--- config.mk ---
export PLATFORM = asap7
export DESIGN_NAME = tone_synth
export DESIGN_NICKNAME = d
export VERILOG_FILES = /design/src/rtl/tone_synth.sv
export SDC_FILE = /design/constraint.sdc
export NUM_CORES = 1
export LEC_CHECK = 0
export BUFFER_PORTS_ARGS = -buffer_cell BUFx2_ASAP7_75t_R
export CAP_MARGIN = 30
export CORE_ASPECT_RATIO = 1.2
export CORE_MARGIN = 3
export CORE_UTILIZATION = 55
export CORNER = BC
export DETAILED_ROUTE_END_ITERATION = 10
export GPL_ROUTABILITY_DRIVEN = 1
export PLACE_DENSITY = 0.75
export SYNTH_ARGS = -nofsm -noshare
export SYNTH_HDL_FRONTEND = slang
export SYNTH_SLANG_ARGS = --single-unit
--- constraint.sdc ---
# times in ps, capacitances in fF
create_clock -name clk -period 445 [get_ports clk]
set_clock_uncertainty 15 [all_clocks]
set_input_delay 44.5 -clock clk [delete_from_list [all_inputs] [get_ports clk]]
set_output_delay 44.5 -clock clk [all_outputs]
set_load 1 [all_outputs]
--- src/rtl/tone_synth.sv ---
// Direct-digital-synthesis tone generator: phase accumulator on a programmable
// sample tick, sine/square/triangle/sawtooth shaper, power-of-two attenuation.
module tone_synth #(
  parameter int PHASE_W = 16,
  parameter int ADDR_W  = 5,
  parameter int DATA_W  = 8,
  parameter int DIV_W   = 16
) (
  input  logic               clk,
  input  logic               rst,
  input  logic               enable,
  input  logic               cfg_valid,
  output logic               cfg_ready,
  input  logic [PHASE_W-1:0] cfg_step,
  input  logic [DIV_W-1:0]   cfg_div,
  input  logic [1:0]         cfg_wave,
  input  logic [1:0]         cfg_atten,
  output logic [DATA_W-1:0]  sample,
  output logic               sample_valid
);

  localparam int  N     = 1 << ADDR_W;
  localparam int  M     = 1 << (DATA_W - 1);
  localparam int  A     = M - 1;
  localparam real PI    = 3.14159265358979323846;
  // Only the top phase bits ever reach the shaper, so only those are staged.
  localparam int  TOP_W = (DATA_W + 1 > ADDR_W) ? DATA_W + 1 : ADDR_W;

  localparam logic [ADDR_W:0]        QN1 = (ADDR_W + 1)'(N / 4);
  localparam logic [ADDR_W:0]        QN2 = (ADDR_W + 1)'(N / 2);
  localparam logic [ADDR_W:0]        QN3 = (ADDR_W + 1)'(3 * N / 4);
  localparam logic [ADDR_W:0]        QN4 = (ADDR_W + 1)'(N);
  localparam logic signed [DATA_W:0] M_S = (DATA_W + 1)'(M);

  typedef enum logic [1:0] {WAVE_SINE, WAVE_SQUARE, WAVE_TRI, WAVE_SAW} wave_e;

  typedef struct packed {
    logic [PHASE_W-1:0] step;
    logic [DIV_W-1:0]   div;
    wave_e              wave;
    logic [1:0]         atten;
  } cfg_t;

  function automatic int q_val(input int k);
    real r;
    r = real'(A) * $sin(2.0 * PI * real'(k) / real'(N));
    return $rtoi(r + 0.5);
  endfunction

  logic [DATA_W-1:0] qtab [N/4+1];
  for (genvar k = 0; k <= N / 4; k++) begin : g_qtab
    assign qtab[k] = DATA_W'(q_val(k));
  end

  cfg_t               act, shadow, cfg_in;
  logic               pending;
  logic [PHASE_W-1:0] phase;
  logic [DIV_W-1:0]   count;
  logic               tick, apply, accept;

  logic               s1_valid;
  logic [TOP_W-1:0]   s1_top;
  wave_e              s1_wave;
  logic [1:0]         s1_atten;

  assign cfg_in    = '{step: cfg_step, div: cfg_div, wave: wave_e'(cfg_wave), atten: cfg_atten};
  assign cfg_ready = !pending;
  assign tick      = enable && (count == '0);
  // While running, a new config lands on a tick so the divider reloads with it.
  assign apply     = pending && (enable ? tick : 1'b1);
  assign accept    = cfg_valid && !pending;

  // NOTE: all state below uses non-blocking assignments so every register
  // samples pre-edge values and simulation matches the synthesized flops.
  always_ff @(posedge clk) begin
    if (rst) begin
      phase        <= '0;
      count        <= '0;
      act          <= '0;
      shadow       <= '0;
      pending      <= 1'b0;
      s1_valid     <= 1'b0;
      s1_top       <= '0;
      s1_wave      <= WAVE_SINE;
      s1_atten     <= '0;
      sample       <= DATA_W'(M);
      sample_valid <= 1'b0;
    end else begin
      if (tick) begin
        phase <= phase + act.step;
        count <= apply ? shadow.div : act.div;
      end else if (enable) begin
        count <= count - 1'b1;
      end

      if (apply) begin
        act     <= shadow;
        pending <= 1'b0;
      end else if (accept) begin
        shadow  <= cfg_in;
        pending <= 1'b1;
      end

      s1_valid <= tick;
      if (tick) begin
        s1_top   <= phase[PHASE_W-1 -: TOP_W];
        s1_wave  <= act.wave;
        s1_atten <= act.atten;
      end

      sample_valid <= s1_valid;
      if (s1_valid) sample <= shaped;
    end
  end

  logic [ADDR_W-1:0]        idx;
  logic [ADDR_W:0]          qi;
  logic                     neg;
  logic [DATA_W-1:0]        q;
  logic [DATA_W-1:0]        tri_t;
  logic [DATA_W-1:0]        s;
  logic signed [DATA_W:0]   diff, shifted, sum;
  logic [DATA_W-1:0]        shaped;

  assign idx   = s1_top[TOP_W-1 -: ADDR_W];
  assign tri_t = s1_top[TOP_W-2 -: DATA_W];

  // NOTE: every signal written here gets a default first so no latch is inferred.
  always_comb begin
    qi  = '0;
    neg = 1'b0;
    if ({1'b0, idx} <= QN1) begin
      qi = {1'b0, idx};
    end else if ({1'b0, idx} < QN2) begin
      qi = QN2 - {1'b0, idx};
    end else if ({1'b0, idx} <= QN3) begin
      qi  = {1'b0, idx} - QN2;
      neg = 1'b1;
    end else begin
      qi  = QN4 - {1'b0, idx};
      neg = 1'b1;
    end
  end

  assign q = qtab[qi[ADDR_W-2:0]];

  always_comb begin
    s = DATA_W'(M);
    case (s1_wave)
      WAVE_SINE:   s = neg ? DATA_W'(M) - q : DATA_W'(M) + q;
      WAVE_SQUARE: s = s1_top[TOP_W-1] ? '0 : '1;
      WAVE_TRI:    s = s1_top[TOP_W-1] ? ~tri_t : tri_t;
      WAVE_SAW:    s = s1_top[TOP_W-1 -: DATA_W];
      default:     s = DATA_W'(M);
    endcase
  end

  // Attenuation is an arithmetic shift around mid-scale, so it never overflows.
  assign diff    = $signed({1'b0, s}) - M_S;
  assign shifted = diff >>> s1_atten;
  assign sum     = shifted + M_S;
  assign shaped  = sum[DATA_W-1:0];

endmodule
* Word level (Yosys, flattened, before mapping)
Memory sizes are Yosys's and may differ from the RTL's.
Index checks and enable logic that the tools add are counted.
** Storage, ports and cells
- Flip-flop bits (word level) :: 128
- Memory bits (read-only) :: 128
- Output and inout bits :: 10
- Word-level logic and storage cells :: 62
- Memories kept :: 1
** Operators by class
- Add/subtract/negate cells :: 9
- $lt $le $gt $ge :: 4
- Equality and inequality tests :: 3
- Shifts and indexed selects :: 1
- Mux-type cells :: 15
- Bitwise operators :: 3
- Reduce and logical (&&, ||, !) cells :: 9
** Memory list
- (no name shown) :: depth 16, bits a word 8, read ports 1, clocked after Yosys merged registers in 0, wr ports 0, RTL line 145 : assign q = qtab[qi[ADDR_W-2:0]];
** Operators with widths (count)
- two-way mux 16 bit :: 3
- two-way mux 8 bit :: 5
- case mux 8 bit (4 select lines) :: 1
- adder 16 bit :: 1
- logical NOT 16 bit :: 1
- subtractor 16 x 1 -> 16 bit (second input constant) :: 1
- two-way mux 4 bit :: 3
- >>> shifter 9 x 2 -> 8 bit :: 1
- subtractor 8 x 8 -> 9 bit (second input constant) :: 1
- adder 8 bit (first input constant) :: 1
- adder 8 bit (second input constant) :: 1
- NOT 8 bit :: 1
- subtractor 1 x 4 -> 4 bit (first input constant) :: 2
- subtractor 8 bit (first input constant) :: 1
- greater-or-equal comparator 5 bit (second input constant) :: 1
- <= comparator 5 x 4 -> 1 bit (second input constant) :: 1
- <= comparator 5 bit (second input constant) :: 1
- < comparator 5 bit (second input constant) :: 1
- NOT 4 -> 5 bit :: 1
- equality test 2 bit (second input constant) :: 2
- subtractor 4 x 1 -> 4 bit (second input constant) :: 1
- logical AND 1 bit :: 3
- two-way mux 1 bit :: 3
- equality test 2 x 1 -> 1 bit (second input constant) :: 1
- 6 further kinds :: 6

* Longest topological paths before layout
Gate-level depths: netlist (run 1).
- Depth in word-level cells :: 14
- Gate-level depth with buffers :: 13
- Depth with buffers taken out :: 13

* Least setup slack after synthesis (run 1)
Ideal clock, no wire load.
- Kind :: flip-flop to flip-flop
- Start :: register phase[0]
- End :: register phase[15]
- Library setup time :: 15.3 ps
- Arrival :: 297.6 ps
- Data required time :: 414.7 ps
- Slack :: 117.1 ps
- Stages on the path, launching flop included :: 14
- Path through :: DFFHQNx1 NOR2x1 FAx1 OAI22x1 OA211x2 AO21x1 AOI21x1 OA21x2 MAJx2 MAJx2 FAx1 XOR2x2 OR3x1 AND3x1
** On the way
- Cells in the longest elaborated chain, start to end :: 1
** RTL lines
- start: declaration :: RTL line 57 : logic [PHASE_W-1:0] phase;
- start signal: assignment :: RTL line 90 : phase <= phase + act.step;
- adder 16 bit :: RTL line 90
Every way passes these cells.
A chain may end at the register's enable or synchronous reset.

* Final worst setup path (run 1)
Same ends and word-level chain as after synthesis.

==> out/results.ini, run 1 <==
[outcome]
outcome = completed

[setup_path]
critical_path.startpoint_type = register
required_ps = 481
cp_data_arrival_time_ps = 374
path_max_fanout = 5
crit_path_end_kind = register
path_class = reg -> reg

[floorplan]
die_area_um2 = 381
die_y_um = 20.8
initial_utilization_pct = 57.2
fp.dieW_um = 18.3
core-area_um2 = 175
io_pins = 50
row_count = 53

[cts]
worstSkewPairLatency_ps = 63
postCtsSetupBuffers = 0
clock_sinks = 128
htreeDepth = 4
cts_resized = 0
clockBufferDepth = 2
cts_hold_buf = 74
cts-buffers-inserted = 17
root_buffer = BUFx4
cts_tree = built
clk_pin_slew_worst_paths_ps = 12

[placement]
dp_cells = 855
numPortBuffers = 49
dp.final_hpwl_um = 1290
gp_congestion = 0.555
place_ws_ps = 105

[power]
p_leak_nw = 75.4
powerDensity_nw_per_um2 = 18900
peakVddDrop_v = 0.00503

[synth]
seq_area_frac_synth_pct = 37.2
yosysUniqueCellTypes = 38
netlist_area_um2 = 100
synth_seq_cells = 128
syn_inst = 752
synth_fp_nets = 795
avgSynthCellArea_um2 = 0.133
synth_warnings = 1

[layout]
drive_above_1_share_pct = 42.5
regArea_um2 = 37.3
final.fill_count = 849
finish.utilization_pct = 65.6
fin_nets = 886
antenna_cells = 0
synthToLayoutAreaGrowth_pct = 14.7
layout_common_cells = 128 x DFFHQNx1, 127 x BUFx2, 116 x NAND2x1, 89 x OA211x2, 58 x INVx1
final_cells = 961
multi_input_area_um2 = 55.8
layout_commonest_cell = DFFHQNx1

[routing]
drt_iter0_markers = 224
drtAntennaViolNets = 0
vias = 6913
vias_per_cell = 7.19
first_pass_iters = 4
wl_per_cell_um = 1.90
routed_wl_um = 1830
drc = 0

[timing]
finalMaxSlewViolations = 0
fin_crit_ps = 338
slew_headroom_pct = 45.0
rsz0062_at_grt = no
period_share_pct = 76.0
hold_viol = 0
max_freq_mhz = 2950
finalSetupViolCount = 0
worst_slew_pin_slew_ps = 176
setup_ws_ps = 107
setup_tns_ps = 0
finalHoldWorstSlack_ps = 9.78

[run]
maxCapViolations = 0

[global_routing]
grt_use_total_pct = 5.80
grt_max_degree = 73
grt.overflow.total = 0
grt_pass1_vias = 6416
grt_pass1_wl_um = 3000

[worst_hold_path]
hold_path_class = in -> reg

-- path summary, 6_finish.rpt --
| check | from | cells after the start | to | slack (ps) |
|---|---|---|---|---|
| hold reg to reg | sample[5] | 1 | sample[5] | 29 |
| setup / recovery | phase[0] | 13 | phase[15] | 107 |
| setup reg to reg | phase[0] | 13 | phase[15] | 107 |
| hold / removal | cfg_div[9] | 4 | shadow[13] | 10 |
-- metrics by stage --
| step | cell area [um^2] | power (mW) |
|---|---|---|
| detailed placement | 103 | 1.58 |
| floorplan | 100 | 1.51 |
| finish | 115 | 2.18 |
| CTS | 115 | 2.17 |
| global placement | 103 | 1.57 |
| global route | 115 | 2.24 |
-- cells in the mapped netlist --
master / instances / area share [%]
NOR3x1: 2 / 0.32
NAND2x1: 117 / 10
AO21x1: 32 / 2.8
OA21x2: 12 / 1.2
NOR2x1: 19 / 1.7
BUFx6f: 5 / 0.73
AO22x1: 4 / 0.52
AO221x1: 5 / 0.73
OA221x2: 1 / 0.23
OR4x1: 3 / 0.31
XNOR2x2: 21 / 3.4
AOI21x1: 7 / 0.81
OAI21x1: 15 / 1.7
AOI211x1: 4 / 0.70
XOR2x2: 14 / 2.2
AND3x1: 35 / 3.1
BUFx3: 2 / 0.17
BUFx2: 51 / 3.7
AO32x1: 11 / 1.3
OR3x1: 14 / 1.2
NAND3x1: 3 / 0.48
OA211x2: 89 / 10
OA31x2: 1 / 0.22
AO211x2: 1 / 0.23
INVx1: 59 / 2.6
OA222x2: 1 / 0.17
OAI22x1: 12 / 1.7
AND4x1: 12 / 1.2
OA22x2: 6 / 0.87
AOI221x1: 6 / 1.2
AND5x2: 2 / 0.58
FAx1: 3 / 0.61
DFFHQNx1: 128 / 37
MAJx2: 5 / 0.65
AOI22x1: 3 / 0.44
AO31x2: 2 / 0.47
OR2x2: 11 / 0.96
AND2x2: 34 / 3.0
-- worst max-delay path, cell delays in order, from the launching register on --
cell and delay, ps:
DFFHQNx1 46, NOR2x1 16, FAx1 31, OAI22x1 18, OA211x2 27, AO21x1 21, AOI21x1 19, OA21x2 22
MAJx2 17, MAJx2 18, FAx1 15, XOR2x2 31, OR3x1 13, AND3x1 17
-- final cells by class --
cell class,count,area share [%]
inverter,59,2.26
clock buffer,29,5.48
multi-input combinational,507,48.5
timing repair buffer,130,8.42
sequential,128,32.5
clock inverter,2,0.178
tap,106,2.69
-- power by group --
part           total (mW)  internal [mW]  switching (mW)
clock               0.585          0.404           0.181
sequential          0.730          0.591           0.139
combinational       0.860          0.456           0.404
total                2.18           1.45           0.725
-- flip-flops by register name (all words and copies together) (netlist names) --
| signal | cells |
|---|---|
| sample | 8 |
| act | 36 |
| pending | 1 |
| s1_valid | 1 |
| s1_atten | 2 |
| s1_top | 9 |
| s1_wave | 2 |
| phase | 16 |
| count | 16 |
| sample_valid | 1 |
| shadow | 36 |
-- logic make-up after synthesis --
family | Yosys count | share of synthesized area (%)
buf+inv | 117 | 7.18
fa+ha+maj | 8 | 1.27
simple gates | 252 | 23.0
xor+xnor | 35 | 5.60
compound gates | 212 | 25.8
flops | 128 | 37.2
-- metal layers --
metal  routed length [um]  vias up  track usage (%)
M1                      -     2803                -
M2                    691     3749             12.2
M3                    900      330             11.6
M4                    195       31             2.86
M5                     38        0             1.47
M6                      0        0                0
M7                      0        -                0
Power figures use the tool's default switching activity.
==> inputs of run 2 (changes only) <==
==> constraint.sdc (replaced) <==
# times in ps, capacitances in fF
create_clock -name clk -period 340 [get_ports clk]
set_clock_uncertainty 15 [all_clocks]
set_input_delay 34 -clock clk [delete_from_list [all_inputs] [get_ports clk]]
set_output_delay 34 -clock clk [all_outputs]
set_load 1 [all_outputs]
==> run 2 against run 1 <==
Against the previous run:
- sequential power rose by 27%
- clock power up 26%
- core utilization rose by 1.9 points
- via count up 2.8%
- maximum frequency grew 4.2%
- total power is 31% higher
- routed wire length grew 3.9%
- global-route usage increased by 0.075 points
- die area unchanged
- final cell count up 4.8%
- register-to-register slack worse by 91 ps
==> out/results.ini, run 2 (synthesized netlist as in run 1, its figures left out) <==
[setup_path]
path_class = reg -> reg
timing.rr.start = phase[0]
crit_path_end_kind = register
path_max_fanout = 3
cp_cell_sequence = NOR2x1, FAx1, OAI22x1, OA211x2, AO21x1, AOI21x1, OA21x2, MAJx2, MAJx2, FAx1, XOR2x2, OR3x1, AND3x1
r2r-end = phase[15]
r2r_slack_ps = 15
r2r_cells = 13
max_stage_delay_ps = 41
required_ps = 376
critical_path.startpoint_type = register
cp_data_arrival_time_ps = 360
crit_slowest_cell = DFFHQNx1

[cts]
htreeDepth = 4
root_buffer = BUFx4
clockBufferDepth = 2
cts_resized = 0
worstSkewPairLatency_ps = 62
cts-buffers-inserted = 17
clk_pin_slew_worst_paths_ps = 11
clock_sinks = 128
cts_tree = built

[layout]
final_cell_area_um2 = 118
antenna_cells = 0
reg.largest.list = act x36, shadow x36
final.fill_count = 802
fin_nets = 932
synthToLayoutAreaGrowth_pct = 17.9
layout_commonest_cell = BUFx2
finish.utilization_pct = 67.4
final_cells = 1007
drive_above_1_share_pct = 45.4
layout_common_cells = 160 x BUFx2, 128 x DFFHQNx1, 116 x NAND2x1, 89 x OA211x2, 58 x INVx1

[global_routing]
grt_pass1_wl_um = 3030
grt_max_degree = 53
grt_pass1_vias = 6514
grt_use_total_pct = 5.87
grt.overflow.total = 0

[timing]
setup_ws_ps = 15.3
setup_tns_ps = 0
period_share_pct = 95.5
slew_headroom_pct = 66.7
fin_crit_ps = 325
finalSetupViolCount = 0
finalMaxSlewViolations = 0
hold_viol = 0
rsz0062_at_grt = no
worst_slew_pin_slew_ps = 107
finalHoldWorstSlack_ps = 2.24
max_freq_mhz = 3080

[power]
power_mw = 2.84
powerDensity_nw_per_um2 = 24000
peakVddDrop_v = 0.00571
p_leak_nw = 78.1

[placement]
dp_cells = 865
numPortBuffers = 49
gp_congestion = 0.553
placed_cell_area_um2 = 104
place_ws_ps = 11.6
dp.final_hpwl_um = 1300

[floorplan]
io_pins = 50
initial_utilization_pct = 57.2
fp.dieW_um = 18.3
die_y_um = 20.8
die_area_um2 = 381
core-area_um2 = 175
row_count = 53

[outcome]
outcome = completed

[worst_hold_path]
hold_start = rst
hold_path_class = in -> reg
min_path_cells = 3
worst_hold_path.endpoint = count[13]

[routing]
wl_per_cell_um = 1.88
vias_per_cell = 7.05
first_pass_iters = 4
vias = 7104
routed_wl_um = 1900
drt_iter0_markers = 209
drc = 0
drtAntennaViolNets = 0

[run]
maxCapViolations = 0

## run 2: routing by layer
layer,wire length (um),vias up,track usage [%],part of all wire (%)
M5,44,0,1.41,2.3
M2,710,3795,12.4,37
M6,0,0,0,0
M1,-,2895,-,-
M3,935,374,11.7,49
M7,0,-,0,0
M4,207,40,2.93,11
## run 2: cell type report
| type | count | area [um^2] | area share, % |
|---|---|---|---|
| multi-input combinational | 507 | 55.8 | 47.2 |
| clock buffer | 29 | 6.04 | 5.10 |
| inverter | 59 | 2.60 | 2.19 |
| sequential | 128 | 37.3 | 31.6 |
| tap | 106 | 3.09 | 2.61 |
| timing repair buffer | 176 | 13.2 | 11.2 |
| clock inverter | 2 | 0.219 | 0.185 |
## run 2: report_power, final
group | switching (mW) | internal, mW | total (mW)
registers | 0.154 | 0.773 | 0.928
clock network | 0.239 | 0.497 | 0.736
logic | 0.563 | 0.613 | 1.18
total | 0.956 | 1.88 | 2.84
## run 2: how the worst max path moves through the flow
stage,startpoint,end,cells past startpoint
floorplan,phase[0],phase[15],13
global placement,phase[0],phase[15],13
detailed placement,phase[0],phase[15],13
CTS,phase[0],phase[15],13
global route,phase[0],phase[15],13
finish,phase[0],phase[15],13
## run 2: critical path, delay by kind of cell, from the launching register on
family	cells	cell delay (ps)
compound gates	5	98
fa+ha+maj	4	82
simple gates	3	45
flops	1	41
xor+xnor	1	31
## run 2: what timing repair did
| item | CTS | global route |
|---|---|---|
| endpoints found under the hold margin | 38 | 17 |
| setup buffers | 0 | 1 |
| endpoints found under the setup margin | 0 | 1 |
| hold buffers | 93 | 17 |
